[src/rtl/id_ex_pipe.sv]
// ID/EX pipeline register with load-use hazard detection, flush and hold handling.
// Latency: one clk edge from id_* to ex_*; stall_o is combinational from EX state and ID fields.
// Backpressure: hold_i freezes every ex_* register (flush remembered); stall_o freezes PC and IF/ID.
module id_ex_pipe (
    input  logic        clk,
    input  logic        rst_n,
    input  logic [18:0] id_ctrl,
    input  logic        id_valid,
    input  logic [31:0] id_pc4,
    input  logic [31:0] id_rs_data,
    input  logic [31:0] id_rt_data,
    input  logic [15:0] id_imm16,
    input  logic [4:0]  id_rs,
    input  logic [4:0]  id_rt,
    input  logic [4:0]  id_rd,
    input  logic [4:0]  id_shamt,
    input  logic [5:0]  id_funct,
    input  logic        hold_i,
    input  logic        flush_i,
    output logic [18:0] ex_ctrl,
    output logic        ex_valid,
    output logic [31:0] ex_pc4,
    output logic [31:0] ex_rs_data,
    output logic [31:0] ex_rt_data,
    output logic [15:0] ex_imm16,
    output logic [4:0]  ex_rs,
    output logic [4:0]  ex_rt,
    output logic [4:0]  ex_rd,
    output logic [4:0]  ex_shamt,
    output logic [5:0]  ex_funct,
    output logic [4:0]  ex_wr_addr,
    output logic        stall_o,
    output logic [15:0] bubble_cnt
);

    typedef struct packed {
        logic [18:0] ctrl;
        logic        valid;
        logic [31:0] pc4;
        logic [31:0] rs_data;
        logic [31:0] rt_data;
        logic [15:0] imm16;
        logic [4:0]  rs;
        logic [4:0]  rt;
        logic [4:0]  rd;
        logic [4:0]  shamt;
        logic [5:0]  funct;
        logic [4:0]  wr_addr;
    } ex_regs_t;

    localparam int CTRL_REGDST   = 12;
    localparam int CTRL_MEMREAD  = 11;
    localparam int CTRL_M2R_HI   = 9;
    localparam int CTRL_M2R_LO   = 8;
    localparam logic [18:0] BUBBLE_CTRL = 19'h1C000;
    localparam logic [15:0] CNT_MAX     = 16'hFFFF;

    // BranchOp=3'b111 marks a bubble as "never branch"; everything else zero.
    localparam ex_regs_t BUBBLE = '{ctrl: BUBBLE_CTRL, default: '0};

    ex_regs_t    ex_q, ex_d;
    logic        flush_pend_q, flush_pend_d;
    logic [15:0] bubble_cnt_q, bubble_cnt_d;
    logic        load_bubble_cnt;
    logic [4:0]  id_wr_addr;
    logic        rt_match;

    // Destination: rd for R-type, $ra for link-with-rt-format (jal), else rt.
    always_comb begin
        id_wr_addr = id_rt;
        if (id_ctrl[CTRL_REGDST]) begin
            id_wr_addr = id_rd;
        end else if (id_ctrl[CTRL_M2R_HI:CTRL_M2R_LO] == 2'b10) begin
            id_wr_addr = 5'd31;
        end
    end

    always_comb begin
        rt_match = (ex_q.rt != 5'd0) && ((ex_q.rt == id_rs) || (ex_q.rt == id_rt));
        stall_o  = ex_q.valid && ex_q.ctrl[CTRL_MEMREAD] && rt_match && id_valid && !hold_i;
    end

    always_comb begin
        ex_d            = ex_q;
        flush_pend_d    = flush_pend_q;
        load_bubble_cnt = 1'b0;
        if (hold_i) begin
            // A redirect seen while frozen must still kill the ID instruction later.
            flush_pend_d = flush_pend_q | flush_i;
        end else if (flush_i || flush_pend_q) begin
            ex_d            = BUBBLE;
            flush_pend_d    = 1'b0;
            load_bubble_cnt = 1'b1;
        end else if (stall_o) begin
            ex_d            = BUBBLE;
            load_bubble_cnt = 1'b1;
        end else if (!id_valid) begin
            ex_d = BUBBLE;
        end else begin
            ex_d.ctrl    = id_ctrl;
            ex_d.valid   = 1'b1;
            ex_d.pc4     = id_pc4;
            ex_d.rs_data = id_rs_data;
            ex_d.rt_data = id_rt_data;
            ex_d.imm16   = id_imm16;
            ex_d.rs      = id_rs;
            ex_d.rt      = id_rt;
            ex_d.rd      = id_rd;
            ex_d.shamt   = id_shamt;
            ex_d.funct   = id_funct;
            ex_d.wr_addr = id_wr_addr;
        end
    end

    always_comb begin
        bubble_cnt_d = bubble_cnt_q;
        if (load_bubble_cnt && (bubble_cnt_q != CNT_MAX)) begin
            bubble_cnt_d = bubble_cnt_q + 16'd1;
        end
    end

    always_ff @(posedge clk or negedge rst_n) begin
        if (!rst_n) begin
            ex_q         <= BUBBLE;
            flush_pend_q <= 1'b0;
            bubble_cnt_q <= '0;
        end else begin
            ex_q         <= ex_d;
            flush_pend_q <= flush_pend_d;
            bubble_cnt_q <= bubble_cnt_d;
        end
    end

    assign ex_ctrl    = ex_q.ctrl;
    assign ex_valid   = ex_q.valid;
    assign ex_pc4     = ex_q.pc4;
    assign ex_rs_data = ex_q.rs_data;
    assign ex_rt_data = ex_q.rt_data;
    assign ex_imm16   = ex_q.imm16;
    assign ex_rs      = ex_q.rs;
    assign ex_rt      = ex_q.rt;
    assign ex_rd      = ex_q.rd;
    assign ex_shamt   = ex_q.shamt;
    assign ex_funct   = ex_q.funct;
    assign ex_wr_addr = ex_q.wr_addr;
    assign bubble_cnt = bubble_cnt_q;

endmodule
[config.mk]
export PLATFORM = asap7
export DESIGN_NAME = id_ex_pipe
export DESIGN_NICKNAME = d
export VERILOG_FILES = /design/src/rtl/id_ex_pipe.sv
export SDC_FILE = /design/constraint.sdc
export NUM_CORES = 1
export LEC_CHECK = 0
export BUFFER_PORTS_ARGS = -buffer_cell BUFx4_ASAP7_75t_R
export CAP_MARGIN = 20
export CORE_MARGIN = 1.2
export CORE_UTILIZATION = 37
export CORNER = BC
export CTS_CLUSTER_SIZE = 30
export DETAILED_ROUTE_END_ITERATION = 16
export GPL_TIMING_DRIVEN = 0
export HOLD_SLACK_MARGIN = 6.0
export PLACE_DENSITY_LB_ADDON = 0.05
export SLEW_MARGIN = 10
export SYNTH_ARGS = -nofsm -noshare
export SYNTH_HDL_FRONTEND = slang
export SYNTH_SLANG_ARGS = --single-unit
[constraint.sdc]
# times in ps, capacitances in fF
create_clock -name clk -period 680 [get_ports clk]
set_input_delay 102 -clock clk [delete_from_list [all_inputs] [get_ports clk]]
set_output_delay 102 -clock clk [all_outputs]
set_load 10 [all_outputs]
==> metrics.md, run 1 <==
| Metric | Value |
|---|---|
| Flop pwr share | 32.5% |
| Critical Path RT | 578 ps |
| # hold bufs at CTS | 0 |
| Fillers | 1561 |
| Adder-cell share of the synthesized area | 0% |
| Combinational share of power | 31.8% |
| Number of global-route vias before repair | 7695 |
| #FFs+latches synth | 180 |
| Cts repair resizes | 0 |
| R2R Path Start | ex_rt[0] |
| Drt via density | 6.296 |
| Critical Path End | stall_o |
| Max-Cap Viols | 0 |
| Xor-xnor portion of the synthesized cell area | 3.166% |
| Clk pwr share | 35.6% |
| First-pass GRT wire length | 4437 um |
| CP max FO | 4 |
| Initial DRC Count | 168 |
| Synthesized area per cell | 0.1751 sq um |
| Synth Warn # | 1 |
| Crit path time final | 343.2 ps |
| Crit path DAT | 241 ps |
| Diode count | 0 |
| Final Hold Fails | 0 |
| Layout cell share with drive strength beyond 1 | 43.38% |
| Simple-gate share of the synthesized area | 3.179% |
| Leakage | 82.19 nW |
| Power Density | 6001 nW/um^2 |
| Global Route Usage Sum | 9.149% |
| Die Wd | 19.79 um |
| Commonest cells after routing, fill and taps aside | BUFx4, INVx1, DFFASRHQNx1, TIEHIx1, AO22x1 |
| Antenna-violating nets left | 0 |
| Clock Latency Late Sink | 64 ps |
| Max Root-Sink Buffers | 2 |
| DR vias | 8311 |
| Setup TNS | 0 ps |
| Peak supply drop | 1.946 mV |
| Crit Path Category | register to output port |
| Post-Route Utilization | 56.03% |
| Tcrit/Tclk final | 50.47% |
| Synth cell types | 32 |
| Row cnt | 63 |
| Fmax | 2914 MHz |
| Compound-Gate Fraction of Synth Area | 21.43% |
| HP Class | register to register |
| Total CTS buffers | 17 |
| Hold path cells | 1 |
| Die area | 391.6 sq um |
| Routed wire length | 2977 um |
| Worst hold margin | 38.70 ps |
| Slew headroom | 57.79% |
| Final nets | 1343 |
| Total gr overflow | 0 |
| Status | finished, final reports clean |
| Area occupied by multi-input gates | 31.08 sq um |
| Critical path endpoint category | output port |
| # DRC | 0 |
| Register Area | 68.23 sq um |
| Synth Instances | 639 |
| Switch Pwr | 0.3696 mW |
| Initial core utilization | 37.95% |
| CTS tree | built |
| Largest net degree at the start of global routing | 64 |
| Internal power | 0.6217 mW |
| Placer Congestion | 0.5488 |
| Clk slew on worst S/H paths | 14 ps |
| CP Launch Type | register |
| RR Endpoint | ex_rt_data[19] |
| Largest family of logic cells by synthesized area | compound AO/OA/AOI/OAI gates |
| Pre-antenna DRT Iters | 4 |
| Ports | 342 |
| Mapped Area | 111.9 sq um |
| DR WL/cell | 2.255 um |
| Core Area | 294.9 sq um |
| Finish-stage setup viols | 0 |
| Max H-tree Level | 4 |
| Dpl hpwl | 2309 um |
| Pins Over Slew Limit | 0 |
| RSZ-0062 raised after global routing | no |
| Worst R2R Path Depth | 9 |
| Root Buffer | BUFx4 |
| CTS Sinks | 180 |
| Seq/Total Area, Yosys | 60.98% |
| Setup Fix Bufs, Post-CTS | 0 |
| Switch share | 37.28% |
| Commonest non-fill, non-tap cell in the layout | BUFx4 |
| PortBufs | 341 |
| CP startpoint | ex_rt[0] |
| Die Height | 19.79 um |
| Register-to-register setup slack | 422 ps |
| Slew of the pin with the lowest slew margin | 135.1 ps |
| P&R area growth vs syn | 47.62% |
| Clk_skew | 4.173 ps |
## cell usage after synthesis
cell type	instances	area (sq um)
AND2x2	6	0.5249
AND2x4	1	0.1458
AND3x1	5	0.4374
AND3x2	1	0.1021
AND4x1	1	0.1021
AND5x1	2	0.2333
AO21x1	2	0.1750
AO21x2	1	0.1021
AO22x1	89	11.68
AO22x2	70	10.21
AOI21x1	2	0.2333
AOI221x1	1	0.2041
AOI22x1	3	0.4374
BUFx12f	8	2.100
BUFx2	26	1.895
BUFx3	1	0.08748
BUFx6f	1	0.1458
DFFASRHQNx1	180	68.23
INVx1	190	8.311
NAND2x1	2	0.1750
NAND3x1	1	0.1604
NOR2x1	6	0.5249
NOR3x1	1	0.1604
OA21x2	1	0.1021
OA22x2	5	0.7290
OAI21x1	1	0.1166
OR3x1	1	0.08748
OR4x1	2	0.2041
OR5x1	6	0.6998
TIEHIx1	1	0.04374
XNOR2x1	1	0.1750
XNOR2x2	21	3.368
## area by class of cell
| type | count | area share (%) |
|---|---|---|
| Tap cell | 126 | 2.224 |
| Timing Repair Buffer | 344 | 21.65 |
| Multi-Input combinational cell | 232 | 18.82 |
| Buffer | 36 | 2.560 |
| Clock buffer | 22 | 2.674 |
| Tie cell | 180 | 4.766 |
| Sequential cell | 180 | 41.31 |
| Clock inverter | 10 | 0.9709 |
| Inverter | 190 | 5.031 |
## worst min path at each step
stage | startpoint | endpoint
after detailed placement | ex_ctrl[14] | ex_ctrl[14]
final | ex_ctrl[16] | ex_ctrl[16]
after CTS | ex_ctrl[14] | ex_ctrl[14]
after global placement | ex_ctrl[15] | ex_ctrl[15]
after global routing | ex_ctrl[16] | ex_ctrl[16]
after floorplan | ex_ctrl[14] | ex_ctrl[14]
## logic make-up (layout without fill, tap and decap cells)
family,after synthesis,after routing
buffers and inverters,226,602
other,1,180
AO/OA/AOI/OAI,175,175
XOR/XNOR,22,22
flip-flops,180,180
AND/OR/NAND/NOR,35,35
## critical path, stage by stage, from the launching register on
cell         delay (ps)
DFFASRHQNx1          53
XNOR2x2              30
OR5x1                38
AO21x2               22
INVx1                 8
BUFx4                25
## flip-flops by register name, summed over array words and instances (netlist names)
register,count
ex_valid,1
ex_imm16,16
ex_rs,5
ex_rt,5
ex_ctrl,19
ex_funct,6
ex_rd,5
bubble_cnt,16
flush_pend_q,1
ex_wr_addr,5
ex_rs_data,32
ex_pc4,32
ex_rt_data,32
ex_shamt,5
## layer usage
layer  vias to the layer above  wire length, um  GRT usage [%]
M1                        2986                -              -
M2                        4529             1120          20.49
M3                         597             1161          14.83
M4                         197              433          6.060
M5                           2              261          4.693
M6                           0                0              0
M7                           -                0              0
## power by group through the flow
stage,Combinational (mW),Clock [mW],Sequential [mW]
final,0.316,0.353,0.323
after CTS,0.318,0.360,0.323
after global routing,0.326,0.370,0.325
after floorplan,0.205,0,0.326
after detailed placement,0.317,0,0.329
after global placement,0.314,0,0.329
## metrics by stage
step | power, mW | worst slack [ps] | cells | instance area, sq um
after floorplan | 0.5312 | 364.6 | 818 | 119.7
after global placement | 0.6433 | 338.7 | 1285 | 158.2
after detailed placement | 0.6460 | 338.5 | 1288 | 159.2
after CTS | 1.001 | 333.4 | 1320 | 165.2
after global routing | 1.021 | 328.5 | 1320 | 165.2
final | 0.9914 | 336.8 | 1320 | 165.2
No activity file was read; power rests on OpenSTA's default activity.
==> run 2, diff against run 1 <==
ABC_AREA = 1   (was unset)
clock period = 355 ps   (was 680 ps; I/O delays follow)
==> run 2 against run 1 <==
Compared with the run above: die area rose by 9.8%; global-route usage fell by 0.051 points; sequential share of layout area fell by 5.1 points; area after synthesis rose by 11%; clock skew rose by 0.21 ps; combinational power rose by 79%; wire length rose by 8.4%; hold slack got worse by 26 ps; core utilization rose by 1.1 points; critical path type unchanged; largest cell class unchanged.
==> metrics.md, run 2 <==
| Metric | Value |
|---|---|
| Crit Path Category | register to output port |
| Slew headroom | 58.76% |
| CP max-delay cell | DFFASRHQNx1 |
| Slew of the pin with the lowest slew margin | 132.0 ps |
| Pins Over Slew Limit | 0 |
| Dpl cell area | 171.9 sq um |
| Ys flop type | DFFASRHQNx1 |
| Die area | 430.2 sq um |
| Final Hold Fails | 0 |
| Synthesized area per cell | 0.1436 sq um |
| Finish-stage setup viols | 0 |
| Max Root-Sink Buffers | 2 |
| Placer Congestion | 0.5569 |
| Final nets | 1730 |
| Non-filler instance count after layout | 1711 |
| RR Endpoint | bubble_cnt[1] |
| Die Height | 20.74 um |
| Top cell type's share of synthesized area | 54.82% |
| Peak supply drop | 3.725 mV |
| Status | finished, final reports clean |
| Leading area contributor after synthesis | DFFASRHQNx1 |
| Critical Path RT | 302 ps |
| Fillers | 1891 |
| Worst Hold Launch | hold_i |
| Number of global-route vias before repair | 9289 |
| Leakage | 97.17 nW |
| Initial DRC Count | 170 |
| Clk_skew | 4.388 ps |
| Worst Hold End | ex_ctrl[15] |
| Antenna-violating nets left | 0 |
| Worst R2R Path Depth | 9 |
| Fmax | 3519 MHz |
| Ports | 342 |
| Root Buffer | BUFx4 |
| CTS tree | built |
| Dpl hpwl | 2441 um |
| Adder-cell share of the synthesized area | 0% |
| Total CTS buffers | 17 |
| Largest net degree at the start of global routing | 68 |
| Clock Latency Late Sink | 64 ps |
| Simple-gate share of the synthesized area | 18.02% |
| Die Wd | 20.74 um |
| CTS Sinks | 180 |
| DR vias | 9845 |
| Max H-tree Level | 4 |
| First-pass GRT wire length | 4966 um |
| Cell with the most instances after synthesis | INVx1 |
| Commonest non-fill, non-tap cell in the layout | BUFx4 |
| Tcrit/Tclk final | 80.06% |
| RSZ-0062 raised after global routing | no |
| HP Class | input pin to register |
| # DRC | 0 |
| Synth area leaders | DFFASRHQNx1, NOR2x1, AO21x1 |
| CP max FO | 5 |
| Pre-antenna DRT Iters | 3 |
| Drt via density | 5.754 |
| Initial core utilization | 37.70% |
| Mapped Area | 124.5 sq um |
| Core Area | 330.2 sq um |
| Crit path time final | 284.2 ps |
| Compound-Gate Fraction of Synth Area | 14.38% |
| R2R Path Start | bubble_cnt[0] |
| Placed cells | 1523 |
| Global Route Usage Sum | 9.097% |
| Critical path, cell by cell | XNOR2x2 > NOR2x1 > NAND3x1 > AOI21x1 > BUFx4 |
| Post-synth ARST share | 100.0% |
| Crit path DAT | 231 ps |
| Total gr overflow | 0 |
| Diode count | 0 |
| Synth Warn # | 1 |
| Seq/Total Area, Yosys | 54.82% |
| PortBufs | 340 |
| Post-Route Utilization | 57.13% |
| CP bufs+invs | 1 |
| #FFs+latches synth | 180 |
| Top Family by Delay on Critical Path | flip-flops |
| Synth cell types | 26 |
| Power Density | 9500 nW/um^2 |
| Post-route cell area | 188.6 sq um |
| CP Launch Type | register |
| Synth cell count leaders | INVx1, NOR2x1, DFFASRHQNx1 |
| Setup TNS | 0 ps |
| P&R area growth vs syn | 51.54% |
| Row cnt | 67 |
| Commonest cells after routing, fill and taps aside | BUFx4, INVx1, BUFx2 |
| CP peak stage delay | 57 ps |
| Xor-xnor portion of the synthesized cell area | 2.577% |
| Largest family of logic cells by synthesized area | simple AND/OR/NAND/NOR gates |
| Hold path cells | 3 |
| DR WL/cell | 1.887 um |
| Clk slew on worst S/H paths | 13 ps |
| Register-to-register setup slack | 103 ps |
| Max-Cap Viols | 0 |
| Critical path endpoint category | output port |
| Synth Instances | 867 |
| Layout cell share with drive strength beyond 1 | 38.24% |
| Routed wire length | 3228 um |
-- run 2: cell count changes after synthesis, moves of 15 or more --
cell | previous run | this run
AO21x1 | 2 | 162
AO22x1 | 89 | 0
AO22x2 | 70 | 0
NAND2x1 | 2 | 21
NAND3x1 | 1 | 18
NOR2x1 | 6 | 187
OAI21x1 | 1 | 16
-- run 2: cell families (layout without fill, tap and decap cells) --
family                    after synthesis  count (layout)
AOI/OAI and AO/OA                     192             192
xor gates and xnor gates               20              20
buffers and inverters                 238             769
DFF                                   180             180
other                                   1             180
and+or+nand+nor                       236             236
-- run 2: routing by layer --
layer / track usage, % / vias to the layer above / routed length, um
M5: 4.022 / 6 / 214
M3: 15.98 / 604 / 1381
M2: 21.21 / 5223 / 1292
M7: 0 / - / 0
M6: 0 / 0 / 0
M4: 4.072 / 199 / 339
M1: - / 3813 / -
-- run 2: tightest hold or removal path, delay by kind of cell --
kind                   cells  cell delay, ps
AO/OA/AOI/OAI              1               9
buffers and inverters      2              25
-- run 2: repair_timing --
| action | in CTS | in global routing |
|---|---|---|
| hold buffers | 159 | 1 |
| endpoints found under the hold margin | 209 | 1 |
| setup buffers | 0 | 0 |
| gates resized for setup | 0 | 0 |
-- run 2: final cells by class --
type                            instances  area (sq um)  share of cell area [%]
Clock inverter                          2        0.1604                 0.08503
Multi-Input combinational cell        448         43.54                   23.08
Tie cell                              180         7.873                   4.174
Inverter                              198         8.792                   4.661
Buffer                                 40         3.864                   2.048
Sequential cell                       180         68.23                   36.18
Timing Repair Buffer                  503         47.34                   25.10
Clock buffer                           26         4.913                   2.605
Tap cell                              134         3.907                   2.072
-- run 2: worst max path at each step --
stage	to	slack, ps	cells past startpoint	from
after floorplan	bubble_cnt[8]	90	8	ex_rt[1]
after global placement	ex_ctrl[16]	106	1	rst_n
after detailed placement	bubble_cnt[9]	105	10	hold_i
after CTS	stall_o	66	5	ex_rt[4]
after global routing	stall_o	62	5	ex_rt[4]
final	stall_o	71	5	ex_rt[4]
-- run 2: stage by stage --
step	hold WS (ps)	setup WS [ps]	total power, mW
2_1_floorplan	27.46	89.56	0.9203
3_3_place_gp	39.58	105.6	1.105
3_5_place_dp	39.50	105.2	1.111
4_1_cts	6.030	66.18	1.811
5_1_grt	7.790	61.80	1.849
6_report	12.40	70.79	1.792
-- run 2: report_power, final --
part	leakage, nW	switching, mW	internal [mW]
combinational	73.8	0.329	0.238
clock	4.70	0.271	0.383
sequential	18.7	0.0364	0.535
==> run 3, diff against run 2 <==
ABC_AREA = 0   (was 1)
clock period = 290 ps   (was 355 ps; I/O delays follow)
==> run 3 against run 2 <==
Compared with the run above: cell area decreased by 3.1%; sequential power up 33%; critical path depth unchanged; setup slack worse by 62 ps; non-clock buffer count grew 77; hold slack lost 4.5 ps; wire length fell by 1.1%; sequential share of layout area up 1.2 points; combinational power increased by 44%; critical endpoint unchanged; count of clock-buffer cells in the layout decreased by 4; largest power group unchanged.
==> metrics.md, run 3 (synthesis results as in run 1) <==
| Metric | Value |
|---|---|
| Total CTS buffers | 17 |
| Final nets | 1583 |
| Worst R2R Path Depth | 9 |
| HP Class | input pin to register |
| Worst hold margin | 7.925 ps |
| Diode count | 0 |
| Slew of the pin with the lowest slew margin | 150.8 ps |
| Status | finished, final reports clean |
| Initial DRC Count | 245 |
| Dpl hpwl | 2309 um |
| First-pass GRT wire length | 4813 um |
| Critical Path End | stall_o |
| Tcrit/Tclk final | 96.85% |
| GR M3 Demand/Resource | 17.57% |
| Routed wire length | 3192 um |
| Clk_skew | 4.213 ps |
| Max H-tree Level | 4 |
| RSZ-0062 raised after global routing | no |
| Drt via density | 6.038 |
| Largest net degree at the start of global routing | 64 |
| Worst Setup Slack, final | 9.130 ps |
| Setup WS pre-CTS | 32.34 ps |
| Leakage | 92.66 nW |
| Core Area | 294.9 sq um |
| Clock Latency Late Sink | 64 ps |
| Root Buffer | BUFx4 |
| Crit path DAT | 237 ps |
| Routed length on M3 | 1381 um |
| CP max FO | 4 |
| Setup TNS | 0 ps |
| DR WL/cell | 2.046 um |
| Power Density | 13140 nW/um^2 |
| Area occupied by multi-input gates | 31.08 sq um |
| Layer with the highest usage | M2 |
| Commonest non-fill, non-tap cell in the layout | BUFx4 |
| Max-Cap Viols | 0 |
| Register Area | 68.23 sq um |
| Routed wl M4 | 406 um |
| Setup Fix Bufs, Post-CTS | 0 |
| DR vias | 9419 |
| Non-filler instance count after layout | 1560 |
| CP startpoint | ex_rt[0] |
| Finish-stage setup viols | 0 |
| Critical Path RT | 247 ps |
| # DRC | 0 |
| Placed cells | 1288 |
| Hold path cells | 3 |
| Peak supply drop | 5.106 mV |
| Fmax | 3560 MHz |
| Layout cell share with drive strength beyond 1 | 52.86% |
| Commonest cells after routing, fill and taps aside | BUFx4, BUFx2, INVx1 |
| Ports | 342 |
| Crit Path Category | register to output port |
| Crit path time final | 280.9 ps |
| RR Endpoint | ex_rt_data[21] |
| Total gr overflow | 0 |
| Clk slew on worst S/H paths | 16 ps |
| Final Hold Fails | 0 |
| Die Height | 19.79 um |
| CTS tree | built |
| Max Root-Sink Buffers | 2 |
| PortBufs | 341 |
| GR Util M2 | 22.48% |
| Number of global-route vias before repair | 8815 |
| Global Route Usage Sum | 9.738% |
| GRT M4 Usage | 4.712% |
| P&R area growth vs syn | 63.27% |
| Die area | 391.6 sq um |
| Placer Congestion | 0.5488 |
| CP Launch Type | register |
| Fillers | 1501 |
| Register-to-register setup slack | 32 ps |
| Row cnt | 63 |
| Die Wd | 19.79 um |
| CTS Sinks | 180 |
| Pins Over Slew Limit | 0 |
| Pre-antenna DRT Iters | 4 |
| Critical path endpoint category | output port |
| Antenna-violating nets left | 0 |
| Slew headroom | 52.87% |
| R2R Path Start | ex_rt[0] |
| Initial core utilization | 37.95% |
| WL M2 | 1200 um |
## run 3: final cells by class
class	instances	share of cell area (%)
sequential	180	37.35
timing repair buffer	584	29.16
multi-input combinational	232	17.01
inverter	190	4.549
tie	180	4.309
clock buffer	22	2.418
buffer	36	2.314
tap	126	2.011
clock inverter	10	0.8778
## run 3: timing repair
item / 4_1_cts / 5_1_grt
endpoints found under the hold margin: 219 / 34
hold buffers: 206 / 34
resized for setup: 0 / 1
endpoints found under the setup margin: 0 / 1
## run 3: worst min-delay path by stage
stage | slack, ps | endpoint | startpoint
after floorplan | 18 | ex_ctrl[14] | rst_n
after global placement | 38 | ex_ctrl[15] | ex_ctrl[15]
after detailed placement | 39 | ex_ctrl[14] | ex_ctrl[14]
after CTS | 6 | ex_ctrl[3] | id_ctrl[3]
after global routing | 5 | ex_rt_data[9] | id_rt_data[9]
final | 8 | ex_ctrl[18] | id_ctrl[18]
## run 3: per-stage QoR
step / util, % / area (sq um) / total power [mW]
2_1_floorplan: - / 119.7 / 1.245
3_3_place_gp: 53.66 / 158.2 / 1.508
3_5_place_dp: 53.98 / 159.2 / 1.515
4_1_cts: 61.12 / 180.2 / 2.409
5_1_grt: 61.96 / 182.7 / 2.472
6_report: 61.96 / 182.7 / 2.401
## run 3: layer usage
layer,part of all wire (%),up-vias
M7,0,-
M6,0,0
M5,6.4,8
M4,13,184
M3,43,691
M2,38,5070
M1,-,3466
## run 3: power breakdown
part | switching [mW] | internal [mW] | leakage, nW
logic | 0.459 | 0.356 | 68.8
registers | 0.0515 | 0.705 | 18.9
clock network | 0.379 | 0.450 | 4.97
total | 0.889 | 1.51 | 92.7
## run 3: worst max-delay path, stage by stage (launching register included)
cell and delay (ps):
DFFASRHQNx1 54, XNOR2x2 30, OR5x1 38, AO21x2 22, INVx1 9, BUFx4f 19
